### src/rtl/fns_serial_dec.sv
// ---------------------------------------------------------------------------
// fns_serial_dec
//
// Serial decoder for 8-bit Fibonacci-number-system (Zeckendorf) codewords.
// Bit k of the codeword carries weight W[k] = 1,2,3,5,8,13,21,34, so the
// largest decodable sum is 87 and the result fits in 7 bits. The block
// accepts one codeword in IDLE and walks it from bit 7 down to bit 0, one
// bit per clock. A codeword that has two adjacent 1 bits is not a canonical
// Zeckendorf form. It still decodes to its weighted sum, and err is raised.
//
// Ports
//   clk        in   1  single clock, rising edge
//   rst_n      in   1  asynchronous active-low reset
//   in_valid   in   1  codein holds a codeword to decode
//   in_ready   out  1  block is idle and will take a codeword
//   codein     in   8  FNS codeword
//   out_valid  out  1  dataout/err hold a decoded result
//   out_ready  in   1  downstream takes the result
//   dataout    out  7  decoded binary value (0 while out_valid=0)
//   err        out  1  adjacent-ones flag    (0 while out_valid=0)
//
// Timing: accept edge -> 8 RUN edges -> DONE (out_valid=1) -> release edge
// -> IDLE. At least 10 edges separate two accepts.
// ---------------------------------------------------------------------------
module fns_serial_dec (
    input  logic       clk,
    input  logic       rst_n,
    input  logic       in_valid,
    output logic       in_ready,
    input  logic [7:0] codein,
    output logic       out_valid,
    input  logic       out_ready,
    output logic [6:0] dataout,
    output logic       err
);

    typedef enum logic [1:0] {
        ST_IDLE = 2'd0,
        ST_RUN  = 2'd1,
        ST_DONE = 2'd2
    } state_e;

    // Fibonacci weight of codeword bit idx.
    function automatic logic [6:0] fib_weight(input logic [2:0] idx);
        logic [6:0] w;
        case (idx)
            3'd0:    w = 7'd1;
            3'd1:    w = 7'd2;
            3'd2:    w = 7'd3;
            3'd3:    w = 7'd5;
            3'd4:    w = 7'd8;
            3'd5:    w = 7'd13;
            3'd6:    w = 7'd21;
            3'd7:    w = 7'd34;
            default: w = 7'd0;
        endcase
        return w;
    endfunction

    state_e     state_q;
    logic [7:0] code_q;      // codeword captured on the accept edge
    logic [2:0] cnt_q;       // bit index processed on the next RUN edge
    logic [6:0] acc_q;       // running weighted sum
    logic       flag_q;      // sticky adjacent-ones flag for this codeword
    logic       in_ready_q;
    logic       out_valid_q;
    logic [6:0] dataout_q;
    logic       err_q;

    logic [2:0] upper_idx_s;
    logic [6:0] term_s;
    logic       adj_s;
    logic [6:0] acc_d;
    logic       flag_d;

    // Per-bit datapath: weight contribution and adjacency check of the current bit.
    always_comb begin
        upper_idx_s = cnt_q + 3'd1;
        if (code_q[cnt_q]) begin
            term_s = fib_weight(cnt_q);
        end else begin
            term_s = 7'd0;
        end
        // Bit 7 has no upper neighbour, and upper_idx_s wraps to 0 there.
        if (cnt_q != 3'd7) begin
            adj_s = code_q[cnt_q] & code_q[upper_idx_s];
        end else begin
            adj_s = 1'b0;
        end
        // The sum cannot exceed 87, so a 7-bit add never overflows.
        acc_d  = acc_q + term_s;
        flag_d = flag_q | adj_s;
    end

    // Control FSM with registered handshake and result outputs.
    always_ff @(posedge clk or negedge rst_n) begin
        if (!rst_n) begin
            state_q     <= ST_IDLE;
            code_q      <= 8'd0;
            cnt_q       <= 3'd0;
            acc_q       <= 7'd0;
            flag_q      <= 1'b0;
            in_ready_q  <= 1'b1;
            out_valid_q <= 1'b0;
            dataout_q   <= 7'd0;
            err_q       <= 1'b0;
        end else begin
            case (state_q)
                ST_IDLE: begin
                    if (in_valid) begin
                        code_q     <= codein;
                        acc_q      <= 7'd0;
                        flag_q     <= 1'b0;
                        cnt_q      <= 3'd7;
                        in_ready_q <= 1'b0;
                        state_q    <= ST_RUN;
                    end else begin
                        in_ready_q <= 1'b1;
                    end
                end
                ST_RUN: begin
                    acc_q  <= acc_d;
                    flag_q <= flag_d;
                    if (cnt_q == 3'd0) begin
                        // The last bit goes straight to the output registers,
                        // so out_valid rises on the 8th edge after the accept.
                        out_valid_q <= 1'b1;
                        dataout_q   <= acc_d;
                        err_q       <= flag_d;
                        state_q     <= ST_DONE;
                    end else begin
                        cnt_q <= cnt_q - 3'd1;
                    end
                end
                ST_DONE: begin
                    if (out_ready) begin
                        out_valid_q <= 1'b0;
                        dataout_q   <= 7'd0;
                        err_q       <= 1'b0;
                        in_ready_q  <= 1'b1;
                        state_q     <= ST_IDLE;
                    end else begin
                        out_valid_q <= 1'b1;
                    end
                end
                default: begin
                    // Unreachable encoding: drop to a clean idle.
                    state_q     <= ST_IDLE;
                    cnt_q       <= 3'd0;
                    acc_q       <= 7'd0;
                    flag_q      <= 1'b0;
                    in_ready_q  <= 1'b1;
                    out_valid_q <= 1'b0;
                    dataout_q   <= 7'd0;
                    err_q       <= 1'b0;
                end
            endcase
        end
    end

    assign in_ready  = in_ready_q;
    assign out_valid = out_valid_q;
    assign dataout   = dataout_q;
    assign err       = err_q;

endmodule

### config.mk
export PLATFORM = ihp-sg13g2
export DESIGN_NAME = fns_serial_dec
export DESIGN_NICKNAME = d
export VERILOG_FILES = /design/src/rtl/fns_serial_dec.sv
export SDC_FILE = /design/constraint.sdc
export NUM_CORES = 1
export LEC_CHECK = 0
export ABC_CLOCK_PERIOD_IN_PS = 3800
export BUFFER_PORTS_ARGS = -buffer_cell sg13g2_buf_2
export CORE_ASPECT_RATIO = 1.5
export CORE_MARGIN = 20
export CORE_UTILIZATION = 45
export DETAILED_ROUTE_END_ITERATION = 6
export PLACE_DENSITY = 0.7
export SLEW_MARGIN = 5
export SYNTH_ARGS = -nofsm -noshare
export SYNTH_HDL_FRONTEND = slang
export SYNTH_SLANG_ARGS = --single-unit
### constraint.sdc
create_clock -name clk -period 3.8 [get_ports clk]
set_input_delay 0.19 -clock clk [delete_from_list [all_inputs] [get_ports clk]]
set_output_delay 0.19 -clock clk [all_outputs]
set_load 0.05 [all_outputs]
# ---- Yosys cells after proc, flatten, opt, wreduce, memory -nomap -nowiden
# Memory sizes are Yosys's and may differ from the RTL's.
# Cells that the tools add are included.
dict set report totals {
  register_bits 31
  latch_bits 0
  ram_bits 0
  mem_bits_ro 48
  inputBits 12
  out_inout_bits 10
  elab_cells 65
  mem_count 1
}
# name words word_bits read_ports rd_clocked_by_memory_dff write_ports line_no
set mem_list {}
lappend mem_list {{(name not given)} 8 6 1 0 0 46} ;# case (idx)
dict set report op_classes {
  add_sub_neg 3
  multipliers 0
  div_mod_pow 0
  order_cmp 2
  eq_ne 7
  n_shift 0
  muxes 29
  n_bitwise 5
  reduce_logical 9
}
# cell n
set op_table {}
lappend op_table {{$pmux W7 S3} 2}
lappend op_table {{$mux W7} 4}
lappend op_table {{$pmux W1 S3} 4}
lappend op_table {{$mux W1} 10}
lappend op_table {{$pmux W3 S3} 1}
lappend op_table {{$reduce_and A3 Y1} 3}
lappend op_table {{$lt A3 B4 Y1 const B} 2}
lappend op_table {{$ne A2 B2 Y1 const B} 4}
lappend op_table {{$reduce_and A2 Y1} 4}
lappend op_table {{$add A7 B7 Y7} 1}
lappend op_table {{$bmux W1 S3} 2}
lappend op_table {{$mux W2} 3}
lappend op_table {{$mux W3} 2}
lappend op_table {{$pmux W2 S3} 1}
lappend op_table {{$add A3 B1 Y3 const B} 1}
lappend op_table {{$logic_not A3 Y1} 1}
lappend op_table {{$ne A3 B3 Y1 const B} 1}
lappend op_table {{$not A1 Y1} 3}
lappend op_table {{$sub A3 B1 Y3 const B} 1}
lappend op_table {{$eq A2 B1 Y1 const B} 1}
lappend op_table {{$eq A2 B2 Y1 const B} 1}
lappend op_table {{$logic_not A2 Y1} 1}
lappend op_table {{$and A1 B1 Y1} 1}
lappend op_table {{$or A1 B1 Y1} 1}

# ---- Depth between registers and ports, before layout
# Gate-level depths: netlist of the first run.
dict set report depth {
  word_depth 8
  depth_mapped 9
  depth_no_buf 7
}

# ---- Worst setup path before layout of the first run
# OpenSTA, ideal clock, no wires.
dict set report synth_timing {
  kind {register to register}
  from {register cnt_q[0]}
  to {register acc_q[5]}
  setup_ps 128
  t_arrival_ps 1131
  required_time_ps 3672
  setup_slack_ps 2542
  path_stages_with_launch 10
  path_buffers 2
  period_less_slack_ps 1258
  path_cell_list {dfrbpq_1 > buf_8 > mux4_1 > or2_1 > and3_1 > buf_4 > a221oi_1 > nor4_2 > xor2_1 > o21ai_1}
}
dict set report synth_via {
  elab_chain_cells 5
  elab_cells_between_ends 6
  cone_classes {1 x add/sub; 4 x mux; 1 x memory}
}
# item line_no
set synth_lines {}
lappend synth_lines {{start, declared} 62} ;# logic [2:0] cnt_q;
lappend synth_lines {{start signal, assigned} 132} ;# cnt_q <= cnt_q - 3'd1;
lappend synth_lines {{$bmux W1 S3} 79} ;# if (code_q[cnt_q]) begin
lappend synth_lines {{$mux W1 (implied by the code)} 79}
lappend synth_lines {{$mux W7 (*)} 79}
lappend synth_lines {{$add A7 B7 Y7 (*)} 91} ;# acc_d = acc_q + term_s;
lappend synth_lines {{$pmux W7 S3 (*)} 108} ;# case (state_q)
lappend synth_lines {{end signal, assigned} 101} ;# acc_q <= 7'd0;
lappend synth_lines {{end signal, assigned} 112} ;# acc_q <= 7'd0;
lappend synth_lines {{end signal, assigned} 122} ;# acc_q <= acc_d;
lappend synth_lines {{end, declared} 63} ;# logic [6:0] acc_q;
# Every way passes the cells marked *; elsewhere a longest branch is shown, timed or not. The select of a mux whose other input is x is not followed.
# A chain may end at the register's enable or synchronous reset.

# ---- Final worst setup path of the first run
dict set report layout_timing {
  from {register cnt_q[2]}
  to {register acc_q[5]}
}
# The elaborated chain is that of the path after synthesis.

==> results by group, run 1 <==
Placement
  • HPWL reported at the end of detailed placement: approximately 5000 um
  • Placer congestion estimate: roughly 0.48
  • Port buffer count: 21

Synth
  • Library cell occupying the most area in the post-synthesis netlist: sg13g2_dfrbpq_1
  • Mean area per synthesized cell: around 16 um^2
  • Fraction of synthesized cell area taken by the top area cell type: between 40% and 50%
  • Count of yosys warnings during synthesis: 1
  • Synthesis-stage register bit count: 31
  • Synthesized net count: around 230
  • Cell area after technology mapping: about 3600 um^2
  • Mapped Cells: about 220
  • Top area cells in the synthesized netlist: sg13g2_dfrbpq_1, sg13g2_mux2_1, sg13g2_o21ai_1, sg13g2_nand3_1, sg13g2_buf_8
  • Seq/Total Area, Yosys: a little over two fifths
  • Count of distinct cell types in the synthesized netlist: 31

Cells and area
  • Most common library cell in the layout ignoring fill and taps: sg13g2_dfrbpq_1
  • Commonest cells after routing, fill and taps aside: sg13g2_dfrbpq_1, sg13g2_o21ai_1, sg13g2_buf_2
  • Fraction of the core area covered by cells at the end of the flow: 50.0%
  • Diodes inserted: 0
  • Layout Area Growth over Synthesis: 6.61%
  • Fraction of layout instances using a drive strength above 1: roughly an eighth
  • Net count, final: 271

Global route
  • Vias in the first global route: roughly 1600
  • Wire length of the first global-routing pass: a little over 10000 um
  • Global router's overall resource usage: 5.52%
  • Maximum number of pins on one net before global-route repair: 9
  • Initial antenna violation count: 0
  • GRT Residual Overflow: 0

Run
  • Max Cap Viol: 0

Timing
  • Final Hold Fails: 0
  • Number of slew-limit violations in the final report: 0
  • Headroom to the max-slew limit: between 80 and 90%
  • Transition time at the pin with the least slew margin: between 0.2 and 0.3 ns
  • Setup-violating endpoint count in the final report: 0
  • Minimum clock period after layout: approximately 1.7 ns
  • Max Clock Freq: just under 0.6 GHz
  • Clock skew after layout: roughly 0.0084 ns
  • Final worst-path cycle share: 44.5%
  • Sum of negative setup slack: 0 ns
  • Pins over their fanout limit: 0
  • Setup repair after global routing missed its margin: false
  • Worst hold slack: around 0.15 ns

Critical path
  • Endpoint of the most critical setup path: acc_q[5]$_DFFE_PN0P_
  • Endpoint class of the critical path: register
  • Arrival time at the worst endpoint: 1.79 ns
  • Worst R2R Setup Slack: 2.11 ns
  • Worst endpoint required time: between 3 and 4 ns
  • Reg2reg start: cnt_q[2]$_DFFE_PN0P_
  • Reg-to-reg critical path endpoint: acc_q[5]$_DFFE_PN0P_
  • Class of the most critical setup path: reg -> reg
  • Logic depth of the worst register-to-register path: 10
  • Critical Path Start: cnt_q[2]$_DFFE_PN0P_
  • Highest fanout seen on the critical path: 8
  • Type of element launching the critical path: register

Power and ir drop
  • Maximum ir drop on the vdd rail: roughly 0.0046 V
  • Leakage: 251 nW
  • Relative contribution of sequential cells to total power: between 40 and 50%
  • Proportion of total power due to net switching: 35.5%
  • Internal power: a little over 0.001 W
  • Total power of the final layout: ~0.0016 W
  • Portion of total power attributed to the clock network: between 10% and 20%
  • Psw: ~0.00057 W
  • Cell Pwr Density: ~420 nW/um^2
  • Combinational cell fraction of total power: between 40 and 50%

Drt
  • First-pass iteration count of the detailed router: 4
  • Post-detailed-route count of antenna-violating nets: 0
  • DRC Markers: 0
  • DR vias: approximately 1600
  • Drt initial violations: approximately 120
  • Final wirelength: just over 6000 um
  • Average wire per standard cell: ~24 um
  • Vias per Instance: roughly 6.4

Floorplan
  • Initial standard-cell utilization of the core: a little under half
  • Rows: 28
  • Floorplan die height: between 100 and 150 um
  • Total Die Area: between 15000 and 20000 um^2
  • DIE WIDTH: 113 um
  • Area of the core: approximately 7700 um^2
  • I/O pin cnt: 22
  • Tap cells: 0

Clock tree
  • Clock slew at reported path FFs: ~0.04 ns
  • TritonCTS clock tree: built
  • Bufs on Longest Clock Path: 2
  • # clock sinks: 31
  • Clock insertion delay at the later pin of the skew report: roughly 0.23 ns
  • Hold buffer count at cts: 0
  • Number of buffers inserted to repair setup after CTS: 0
  • Root buffer selected by CTS: sg13g2_buf_4
  • Number of buffers created by CTS: 9
  • Number of levels the H-tree was split into: 3
  • Number of resized instances in the post-cts repair step: 0

Hold path
  • Min-delay worst type: in -> reg

Run status
  • Run status: complete, no violations
power groups by stage:
stage	registers [W]	clock network (W)	logic (W)
2_1_floorplan	0.000739	0	0.000613
3_3_place_gp	0.000718	0	0.000715
3_5_place_dp	0.000721	0	0.000724
4_1_cts	0.000716	0.000169	0.000730
5_1_grt	0.000730	0.000184	0.000800
6_report	0.000713	0.000164	0.000729
cell usage after synthesis:
cell,instances
sg13g2_nand3b_1,1
sg13g2_inv_1,8
sg13g2_dfrbpq_1,31
sg13g2_mux2_1,12
sg13g2_a221oi_1,2
sg13g2_a21o_1,5
sg13g2_mux4_1,2
sg13g2_mux2_2,1
sg13g2_and4_1,2
sg13g2_buf_4,3
sg13g2_xnor2_1,4
sg13g2_nor3_2,1
sg13g2_buf_2,3
sg13g2_nand3_1,16
sg13g2_nor2_1,14
sg13g2_buf_8,6
sg13g2_or2_1,4
sg13g2_nand2_1,16
sg13g2_nor4_2,1
sg13g2_nor4_1,1
sg13g2_xor2_1,6
sg13g2_nor2b_1,5
sg13g2_o21ai_1,24
sg13g2_and2_1,6
sg13g2_nand2b_1,12
sg13g2_nand4_1,3
sg13g2_and3_1,4
sg13g2_a22oi_1,7
sg13g2_nor3_1,7
sg13g2_buf_1,3
sg13g2_a21oi_1,12
cells by family after synthesis:
kind of cell / share of synthesized area, %
AO/OA/AOI/OAI: 13.8
XOR/XNOR: 4.04
buffers and inverters: 7.72
flip-flops: 42.2
multiplexers: 8.73
AND/OR/NAND/NOR: 23.5
per-stage QoR:
step                      setup slack [ns]  instance area, um^2  std cells
after floorplan                       2.54                 3600        222
after global placement                2.22                 3700        248
final                                 2.11                 3830        258
after global routing                  2.00                 3830        258
after CTS                             2.13                 3830        258
after detailed placement              2.13                 3700        248
area by class of cell:
cell class | instances | area (um^2)
fillers | 490 | 3840
multi-input cells | 168 | 1800
flip-flops and latches | 31 | 1520
repair buffers | 41 | 336
clock buffers | 9 | 131
inverters | 8 | 43.5
clock inverters | 1 | 5.44
how the worst min path moves through the flow:
| stage | endpoint | start | slack, ns | depth (start not counted) |
|---|---|---|---|---|
| global placement | dataout[0]$_DFFE_PN0P_ | dataout[0]$_DFFE_PN0P_ | 0.27 | 2 |
| finish | code_q[2]$_DFFE_PN0P_ | codein[2] | 0.15 | 2 |
| global route | code_q[3]$_DFFE_PN0P_ | codein[3] | 0.13 | 2 |
| CTS | code_q[2]$_DFFE_PN0P_ | codein[2] | 0.14 | 2 |
| detailed placement | dataout[0]$_DFFE_PN0P_ | dataout[0]$_DFFE_PN0P_ | 0.28 | 2 |
| floorplan | acc_q[0]$_DFFE_PN0P_ | rst_n | 0.29 | 0 |
sequential cells by signal, indices dropped and copies added, names as in the netlist, 2 cells and up:
signal and flops:
state_q 2, code_q 8, acc_q 7, dataout 7, cnt_q 3
layer usage:
layer   global-route usage (%)  wire (um)  up-vias  share of wire (%)
Metal1                       -          -      877                  -
Metal2                    15.8       3720      726                 60
Metal3                    7.34       2240       45                 36
Metal4                       0        199        0                3.2
Metal5                       0          0        -                  0
worst max-delay path: stages, from the launching register on:
cell,delay [ns]
sg13g2_dfrbpq_1,0.23
sg13g2_buf_1,0.15
sg13g2_buf_1,0.17
sg13g2_buf_1,0.16
sg13g2_nand2b_1,0.10
sg13g2_nand3_1,0.09
sg13g2_and3_1,0.19
sg13g2_a221oi_1,0.21
sg13g2_nor4_2,0.08
sg13g2_xor2_1,0.10
sg13g2_o21ai_1,0.08
No activity file was read; power rests on OpenSTA's default activity.
==> run 2: changes to the inputs <==
--- a/config.mk
+++ b/config.mk
@@ -5,13 +5,14 @@
 export SDC_FILE = /design/constraint.sdc
 export NUM_CORES = 1
 export LEC_CHECK = 0
-export ABC_CLOCK_PERIOD_IN_PS = 3800
+export ABC_AREA = 1
+export ABC_CLOCK_PERIOD_IN_PS = 1710
 export BUFFER_PORTS_ARGS = -buffer_cell sg13g2_buf_2
 export CORE_ASPECT_RATIO = 1.5
 export CORE_MARGIN = 20
 export CORE_UTILIZATION = 45
 export DETAILED_ROUTE_END_ITERATION = 6
-export PLACE_DENSITY = 0.7
+export PLACE_DENSITY = 0.72
 export SLEW_MARGIN = 5
 export SYNTH_ARGS = -nofsm -noshare
 export SYNTH_HDL_FRONTEND = slang
==> constraint.sdc (replaced) <==
create_clock -name clk -period 1.71 [get_ports clk]
set_input_delay 0.0855 -clock clk [delete_from_list [all_inputs] [get_ports clk]]
set_output_delay 0.0855 -clock clk [all_outputs]
set_load 0.05 [all_outputs]
==> results by group, run 2 <==
Synth
  • Mapped Cells: 200 (was 222)
  • Library cell occupying the most area in the post-synthesis netlist: sg13g2_dfrbpq_1 (unchanged)
  • Cell with the most instances after synthesis: sg13g2_dfrbpq_1 (unchanged)
  • Synthesized net count: 212 (was 234)
  • Seq/Total Area, Yosys: 51.0% (was 42.2%)
  • Flip-flop cell with the highest count after synthesis: sg13g2_dfrbpq_1 (unchanged)
  • Portion of netlist area occupied by mux cells: 1.83% (was 8.73%)
  • Xor and xnor area share after synthesis: 1.46% (was 4.04%)
  • Fraction of the mapped netlist area in simple logic gates: 25.3% (was 23.5%)
  • Cell area after technology mapping: 2980 um^2 (was 3600 um^2)
  • Count of distinct cell types in the synthesized netlist: 23 (was 31)
  • Mean area per synthesized cell: 14.9 um^2 (was 16.2 um^2)
  • Commonest cells in the netlist: sg13g2_dfrbpq_1, sg13g2_a21oi_1, sg13g2_nor2_1 (was sg13g2_dfrbpq_1, sg13g2_o21ai_1, sg13g2_nand2_1, sg13g2_nand3_1, sg13g2_nor2_1)
  • Synthesis-stage register bit count: 31 (unchanged)
  • Top area cells in the synthesized netlist: sg13g2_dfrbpq_1, sg13g2_a21oi_1, sg13g2_nor2_1, sg13g2_nand2_2, sg13g2_o21ai_1 (was sg13g2_dfrbpq_1, sg13g2_mux2_1, sg13g2_o21ai_1, sg13g2_nand3_1, sg13g2_buf_8)
  • Synthesized-area fraction occupied by ao, oa, aoi and oai cells: 14.7% (was 13.8%)
  • Largest family of logic cells by synthesized area: simple AND/OR/NAND/NOR gates (unchanged)
  • Fraction of synthesized cell area taken by the top area cell type: 51.0% (was 42.2%)
  • Count of yosys warnings during synthesis: 1 (unchanged)

Cells and area
  • Largest register by flop count: code_q (unchanged)
  • Diodes inserted: 0 (unchanged)
  • Net count, final: 260 (was 271)
  • Commonest cells after routing, fill and taps aside: sg13g2_dfrbpq_1, sg13g2_a21oi_1, sg13g2_inv_1 (was sg13g2_dfrbpq_1, sg13g2_o21ai_1, sg13g2_buf_2)
  • Number of non-filler instances in the completed layout: 247 (was 258)
  • Number of flip-flops under the largest register name: 8 (unchanged)
  • Fillers: 378 (was 490)
  • Fraction of layout instances using a drive strength above 1: 23.5% (was 12.8%)
  • Most common library cell in the layout ignoring fill and taps: sg13g2_dfrbpq_1 (unchanged)
  • Layout Area Growth over Synthesis: 15.5% (was 6.61%)
  • Fraction of the core area covered by cells at the end of the flow: 55.3% (was 50.0%)

Global route
  • Metal4 usage in global routing: 0% (unchanged)
  • Wire length of the first global-routing pass: 8220 um (was 10100 um)
  • Vias in the first global route: 1434 (was 1620)
  • Maximum number of pins on one net before global-route repair: 9 (unchanged)
  • Global router's overall resource usage: 5.29% (was 5.52%)
  • Busiest layer in global routing: Metal2 (unchanged)
  • Grt Metal3 use: 7.64% (was 7.34%)
  • GRT Residual Overflow: 0 (unchanged)
  • Initial antenna violation count: 0 (unchanged)
  • Metal2 usage in global routing: 14.2% (was 15.8%)

Critical path
  • Arrival time at the worst endpoint: 1.77 ns (was 1.79 ns)
  • Worst R2R Setup Slack: 0.05 ns (was 2.11 ns)
  • Cell class contributing the biggest share of worst-path delay: simple AND/OR/NAND/NOR gates (was buffers and inverters)
  • Type of element launching the critical path: register (unchanged)
  • Logic depth of the worst register-to-register path: 19 (was 10)
  • Most frequent CP cell: sg13g2_nand2_2 (was sg13g2_buf_1)
  • WP buf/inv: 0 (was 3)
  • Reg-to-reg critical path endpoint: dataout[6]$_DFFE_PN0P_ (was acc_q[5]$_DFFE_PN0P_)
  • Highest fanout seen on the critical path: 6 (was 8)
  • Class of the most critical setup path: reg -> reg (unchanged)
  • Worst endpoint required time: 1.82 ns (was 3.89 ns)
  • Highest cell delay on the worst timing path: 0.24 ns (was 0.23 ns)
  • Cells traversed along the worst timing path: nand2_2, nor2_1, nor2_1, nand2_1, nand2_2, nand2_2, nand3_1, xnor2_1, nand2_2, nand2_2, nand2_2, nand2_2, nand2_2, nand2_2, nand2_2, nand2_2, nand2_2, nand4_1, nand2_1 (was buf_1, buf_1, buf_1, nand2b_1, nand3_1, and3_1, a221oi_1, nor4_2, xor2_1, o21ai_1)
  • Endpoint class of the critical path: register (unchanged)
  • Reg2reg start: cnt_q[0]$_DFFE_PN0P_ (was cnt_q[2]$_DFFE_PN0P_)
  • Slowest library cell on the worst path: sg13g2_dfrbpq_2 (was sg13g2_dfrbpq_1)

Drt
  • Vias per Instance: 5.87 (was 6.39)
  • First-pass iteration count of the detailed router: 4 (unchanged)
  • Final wirelength: 5280 um (was 6160 um)
  • Average wire per standard cell: 21.4 um (was 23.9 um)
  • DRC Markers: 0 (unchanged)
  • DR vias: 1450 (was 1648)
  • Drt initial violations: 83 (was 115)
  • Post-detailed-route count of antenna-violating nets: 0 (unchanged)

Timing
  • Worst hold slack: 0.0371 ns (was 0.150 ns)
  • Transition time at the pin with the least slew margin: 0.266 ns (was 0.292 ns)
  • Final Hold Fails: 0 (unchanged)
  • Minimum clock period after layout: 1.66 ns (was 1.69 ns)
  • Pins over their fanout limit: 0 (unchanged)
  • Setup-violating endpoint count in the final report: 0 (unchanged)
  • Clock skew after layout: 0.00269 ns (was 0.00837 ns)
  • Number of slew-limit violations in the final report: 0 (unchanged)
  • Setup repair after global routing missed its margin: true (was false)
  • Headroom to the max-slew limit: 89.4% (was 88.3%)
  • Max Clock Freq: 0.601 GHz (was 0.592 GHz)
  • Final worst-path cycle share: 97.3% (was 44.5%)

Hold path
  • Worst hold path depth: 3 (was 2)
  • Min-delay worst type: in -> reg (unchanged)
  • Sink of the worst hold path: code_q[3]$_DFFE_PN0P_ (was code_q[2]$_DFFE_PN0P_)
  • Launch point of the worst hold path: codein[3] (was codein[2])

Placement
  • HPWL reported at the end of detailed placement: 4000 um (was 4900 um)
  • Placed Cells: 228 (was 248)
  • Placer congestion estimate: 0.473 (was 0.479)
  • Port buffer count: 21 (unchanged)

Clock tree
  • Clock insertion delay at the later pin of the skew report: 0.23 ns (about the same)
  • Number of buffers created by CTS: 9 (unchanged)
  • Clock slew at reported path FFs: 0.04 ns (about the same)
  • Bufs on Longest Clock Path: 2 (unchanged)
  • Root buffer selected by CTS: sg13g2_buf_4 (unchanged)
  • Number of levels the H-tree was split into: 3 (unchanged)
  • Hold buffer count at cts: 0 (unchanged)
  • # clock sinks: 31 (unchanged)
  • TritonCTS clock tree: built (unchanged)

Power and ir drop
  • Cell Pwr Density: 994 nW/um^2 (was 419 nW/um^2)
  • Leakage: 187 nW (was 251 nW)
  • Maximum ir drop on the vdd rail: 0.00924 V (was 0.00458 V)

Floorplan
  • Area of the core: 6210 um^2 (was 7670 um^2)
  • DIE WIDTH: 106 um (was 113 um)
  • Rows: 25 (was 28)
  • Tap cells: 0 (unchanged)
  • Floorplan die height: 140 um (was 149 um)
  • I/O pin cnt: 22 (unchanged)
  • Total Die Area: 14900 um^2 (was 16900 um^2)
  • Initial standard-cell utilization of the core: 47.9% (was 46.9%)

Run
  • Max Cap Viol: 0 (unchanged)

Run status
  • Run status: complete, no violations (unchanged)
[run 2: repair_timing]
item,CTS,global route
setup endpoints to repair,0,4
resized for setup,0,6
setup buffers,0,9
endpoints found under the hold margin,0,0
[run 2: cell families (layout without fill, tap and decap cells)]
family,Yosys count,in the layout
flip-flops,31,31
AND/OR/NAND/NOR,88,88
buffers and inverters,28,75
AO/OA/AOI/OAI,47,47
multiplexers,3,3
XOR/XNOR,3,3
[run 2: worst max-delay path by stage]
stage | from | endpoint | slack (ns) | cells after the start
after global placement | cnt_q[1]$_DFFE_PN0P_ | dataout[6]$_DFFE_PN0P_ | 0.08 | 16
after floorplan | cnt_q[0]$_DFFE_PN0P_ | dataout[6]$_DFFE_PN0P_ | 0.14 | 18
after global routing | cnt_q[0]$_DFFE_PN0P_ | acc_q[6]$_DFFE_PN0P_ | -0.08 | 19
after detailed placement | cnt_q[1]$_DFFE_PN0P_ | dataout[6]$_DFFE_PN0P_ | 0.04 | 18
after CTS | cnt_q[1]$_DFFE_PN0P_ | dataout[6]$_DFFE_PN0P_ | 0.03 | 18
final | cnt_q[0]$_DFFE_PN0P_ | dataout[6]$_DFFE_PN0P_ | 0.05 | 19
[run 2: cell type report]
type | count | area, um^2 | share of cell area (%)
clock buffers | 9 | 131 | 3.80
inverters | 26 | 154 | 4.49
flip-flops and latches | 31 | 1520 | 44.3
multi-input cells | 141 | 1300 | 37.9
repair buffers | 39 | 323 | 9.39
clock inverters | 1 | 5.44 | 0.158
[run 2: layer usage]
layer,wire (um),vias to the layer above
Metal1,-,773
Metal2,3100,639
Metal3,2000,38
Metal4,176,0
Metal5,0,-
[run 2: through the flow]
step | TNS (ns) | setup WS (ns) | total power, W | cell area [um^2]
after CTS | 0 | 0.0270 | 0.00336 | 3350
final | 0 | 0.0469 | 0.00342 | 3440
after detailed placement | 0 | 0.0391 | 0.00298 | 3220
after floorplan | 0 | 0.145 | 0.00262 | 2980
after global placement | 0 | 0.0805 | 0.00296 | 3220
after global routing | -0.205 | -0.0776 | 0.00365 | 3440
[run 2: worst min-delay path, cell delays in order]
cell	delay [ns]
sg13g2_buf_2	0.05
sg13g2_nor2_1	0.03
sg13g2_a21oi_1	0.03
[run 2: power breakdown]
group / switching (W) / internal (W)
registers: 0.000154 / 0.00146
logic: 0.000926 / 0.000512
clock network: 0.000174 / 0.000194
total: 0.00125 / 0.00216
==> run 3: changes to the inputs <==
--- a/config.mk
+++ b/config.mk
@@ -8,11 +8,10 @@
 export ABC_AREA = 1
 export ABC_CLOCK_PERIOD_IN_PS = 1710
 export BUFFER_PORTS_ARGS = -buffer_cell sg13g2_buf_2
-export CORE_ASPECT_RATIO = 1.5
-export CORE_MARGIN = 20
-export CORE_UTILIZATION = 45
+export CORE_MARGIN = 25
+export CORE_UTILIZATION = 57
 export DETAILED_ROUTE_END_ITERATION = 6
-export PLACE_DENSITY = 0.72
+export PLACE_DENSITY = 0.87
 export SLEW_MARGIN = 5
 export SYNTH_ARGS = -nofsm -noshare
 export SYNTH_HDL_FRONTEND = slang
==> results by group, run 3 (same netlist as run 2, synthesis figures left out) <==
Clock tree
  • Number of levels the H-tree was split into: 3 (unchanged)
  • Number of buffers created by CTS: 9 (unchanged)
  • Hold buffer count at cts: 0 (unchanged)
  • # clock sinks: 31 (unchanged)
  • Bufs on Longest Clock Path: 2 (unchanged)
  • Clock slew at reported path FFs: 0.04 ns (about the same)
  • Root buffer selected by CTS: sg13g2_buf_4 (unchanged)
  • Clock insertion delay at the later pin of the skew report: 0.23 ns (about the same)
  • TritonCTS clock tree: built (unchanged)

Power and ir drop
  • Portion of total power attributed to the clock network: 10.7% (about the same)
  • Relative contribution of sequential cells to total power: 47.0% (was 47.2%)
  • Combinational cell fraction of total power: 42.3% (was 42.1%)
  • Psw: 0.00127 W (was 0.00125 W)
  • Maximum ir drop on the vdd rail: 0.00774 V (was 0.00924 V)
  • Proportion of total power due to net switching: 37.1% (was 36.7%)
  • Leakage: 110 nW (was 187 nW)
  • Internal power: 0.00216 W (about the same)
  • Total power of the final layout: 0.00343 W (was 0.00342 W)
  • Cell Pwr Density: 998 nW/um^2 (was 994 nW/um^2)

Global route
  • Initial antenna violation count: 0 (unchanged)
  • GRT Residual Overflow: 0 (unchanged)
  • Vias in the first global route: 1476 (was 1434)
  • Maximum number of pins on one net before global-route repair: 9 (unchanged)
  • Global router's overall resource usage: 5.48% (was 5.29%)
  • Wire length of the first global-routing pass: 8730 um (was 8220 um)

Floorplan
  • I/O pin cnt: 22 (unchanged)
  • Total Die Area: 14900 um^2 (about the same)
  • DIE WIDTH: 122 um (was 106 um)
  • Initial standard-cell utilization of the core: 61.1% (was 47.9%)
  • Floorplan die height: 122 um (was 140 um)
  • Area of the core: 4870 um^2 (was 6210 um^2)
  • Rows: 18 (was 25)
  • Tap cells: 0 (unchanged)

Drt
  • Vias per Instance: 5.96 (was 5.87)
  • Routed wl Metal3: 2260 um (was 2000 um)
  • First-pass iteration count of the detailed router: 4 (unchanged)
  • Final wirelength: 5470 um (was 5280 um)
  • Average wire per standard cell: 22.1 um (was 21.4 um)
  • DRC Markers: 0 (unchanged)
  • Post-detailed-route count of antenna-violating nets: 0 (unchanged)
  • Metal2 layer wirelength in the final routing: 2950 um (was 3100 um)
  • Routed Metal4 length: 254 um (was 176 um)
  • DR vias: 1477 (was 1450)
  • Drt initial violations: 149 (was 83)

Cells and area
  • Number of non-filler instances in the completed layout: 248 (was 247)
  • Layout Area Growth over Synthesis: 15.4% (was 15.5%)
  • Fillers: 233 (was 378)
  • Combined area of the multi-input logic cells: 1290 um^2 (was 1300 um^2)
  • Net count, final: 261 (was 260)
  • Number of flip-flops under the largest register name: 8 (unchanged)
  • Fraction of layout instances using a drive strength above 1: 22.2% (was 23.5%)
  • Most common library cell in the layout ignoring fill and taps: sg13g2_dfrbpq_1 (unchanged)
  • Diodes inserted: 0 (unchanged)
  • Largest register by flop count: code_q (unchanged)
  • Commonest cells after routing, fill and taps aside: sg13g2_dfrbpq_1, sg13g2_a21oi_1, sg13g2_inv_1, sg13g2_nor2_1 (was sg13g2_dfrbpq_1, sg13g2_a21oi_1, sg13g2_inv_1)
  • Post-route standard cell area excluding fillers: 3430 um^2 (was 3440 um^2)
  • Sequential cell area: 1520 um^2 (unchanged)

Hold path
  • Launch point of the worst hold path: codein[0] (was codein[3])
  • Min-delay worst type: in -> reg (unchanged)
  • Worst hold path depth: 3 (unchanged)
  • Sink of the worst hold path: code_q[0]$_DFFE_PN0P_ (was code_q[3]$_DFFE_PN0P_)

Critical path
  • Type of element launching the critical path: register (unchanged)
  • Class of the most critical setup path: reg -> reg (unchanged)
  • Worst endpoint required time: 1.81 ns (was 1.82 ns)
  • Arrival time at the worst endpoint: 1.79 ns (was 1.77 ns)
  • Reg2reg start: cnt_q[0]$_DFFE_PN0P_ (unchanged)
  • Highest fanout seen on the critical path: 6 (unchanged)
  • Worst R2R Setup Slack: 0.02 ns (was 0.05 ns)
  • Endpoint class of the critical path: register (unchanged)
  • Reg-to-reg critical path endpoint: dataout[6]$_DFFE_PN0P_ (unchanged)
  • Logic depth of the worst register-to-register path: 16 (was 19)

Placement
  • Setup WS pre-CTS: -0.00710 ns (was 0.0391 ns)
  • Post-placement cell area: 3220 um^2 (unchanged)
  • HPWL reported at the end of detailed placement: 4150 um (was 4000 um)
  • Placed Cells: 228 (unchanged)
  • Port buffer count: 21 (unchanged)
  • Placer congestion estimate: 0.462 (was 0.473)

Timing
  • Headroom to the max-slew limit: 88.8% (was 89.4%)
  • Pins over their fanout limit: 0 (unchanged)
  • Sum of negative setup slack: 0 ns (unchanged)
  • Setup repair after global routing missed its margin: true (unchanged)
  • Final worst-path setup slack: 0.0176 ns (was 0.0469 ns)
  • Number of slew-limit violations in the final report: 0 (unchanged)
  • Setup-violating endpoint count in the final report: 0 (unchanged)
  • Final worst-path cycle share: 99.0% (was 97.3%)
  • Max Clock Freq: 0.591 GHz (was 0.601 GHz)
  • Final Hold Fails: 0 (unchanged)
  • Transition time at the pin with the least slew margin: 0.281 ns (was 0.266 ns)
  • Clock skew after layout: 0.00951 ns (was 0.00269 ns)
  • Minimum clock period after layout: 1.69 ns (was 1.66 ns)

Run
  • Max Cap Viol: 0 (unchanged)

Run status
  • Run status: complete, no violations (unchanged)
[run 3: area by class of cell]
cell class	instances	area share, %
Clock inverter	1	0.158
Multi-Input combinational cell	141	37.6
Timing Repair Buffer	40	9.61
Sequential cell	31	44.3
Clock buffer	9	3.80
Inverter	26	4.49
[run 3: per-stage QoR]
stage	util [%]	hold WS (ns)
floorplan	-	0.183
global route	70.6	0.0235
finish	70.6	0.0475
CTS	69.1	0.0410
global placement	66.1	0.261
detailed placement	66.1	0.270
[run 3: power by group through the flow]
stage               registers, W  clock network [W]  logic [W]
floorplan                0.00173                  0   0.000887
global placement         0.00161                  0    0.00134
detailed placement       0.00162                  0    0.00138
CTS                      0.00161           0.000370    0.00140
global route             0.00164           0.000402    0.00162
finish                   0.00161           0.000366    0.00145
[run 3: how the worst max path moves through the flow]
stage,startpoint,endpoint,slack (ns),cells past startpoint
floorplan,cnt_q[0]$_DFFE_PN0P_,dataout[6]$_DFFE_PN0P_,0.14,18
global placement,cnt_q[0]$_DFFE_PN0P_,dataout[6]$_DFFE_PN0P_,0.04,18
detailed placement,cnt_q[0]$_DFFE_PN0P_,dataout[6]$_DFFE_PN0P_,-0.007,18
CTS,cnt_q[1]$_DFFE_PN0P_,dataout[6]$_DFFE_PN0P_,0.005,19
global route,cnt_q[0]$_DFFE_PN0P_,dataout[6]$_DFFE_PN0P_,-0.09,16
finish,cnt_q[0]$_DFFE_PN0P_,dataout[6]$_DFFE_PN0P_,0.02,16
[run 3: metal layers]
layer   GRT usage, %  share of wire [%]
Metal2          14.5                 54
Metal3          8.15                 41
Metal4             0                4.6
Metal5             0                  0
[run 3: repair_timing]
item                                    CTS  global route
gates resized for setup                   1             2
pin swaps                                 2             6
setup buffers                             1             9
endpoints found under the setup margin    1             6
[run 3: critical path, cell delays in order, from the launching register on]
cell,delay [ns]
sg13g2_dfrbpq_2,0.23
sg13g2_nand2_2,0.12
sg13g2_buf_1,0.10
sg13g2_xnor2_1,0.13
sg13g2_nor2b_1,0.13
sg13g2_a21oi_1,0.10
sg13g2_o21ai_1,0.17
sg13g2_nand2_2,0.08
sg13g2_nand2_2,0.05
sg13g2_nand2_2,0.05
sg13g2_nand2_2,0.05
sg13g2_nand2_2,0.05
sg13g2_nand2_2,0.05
sg13g2_nand2_2,0.05
sg13g2_nand3_1,0.06
sg13g2_nand4_1,0.10
sg13g2_nand2_1,0.05
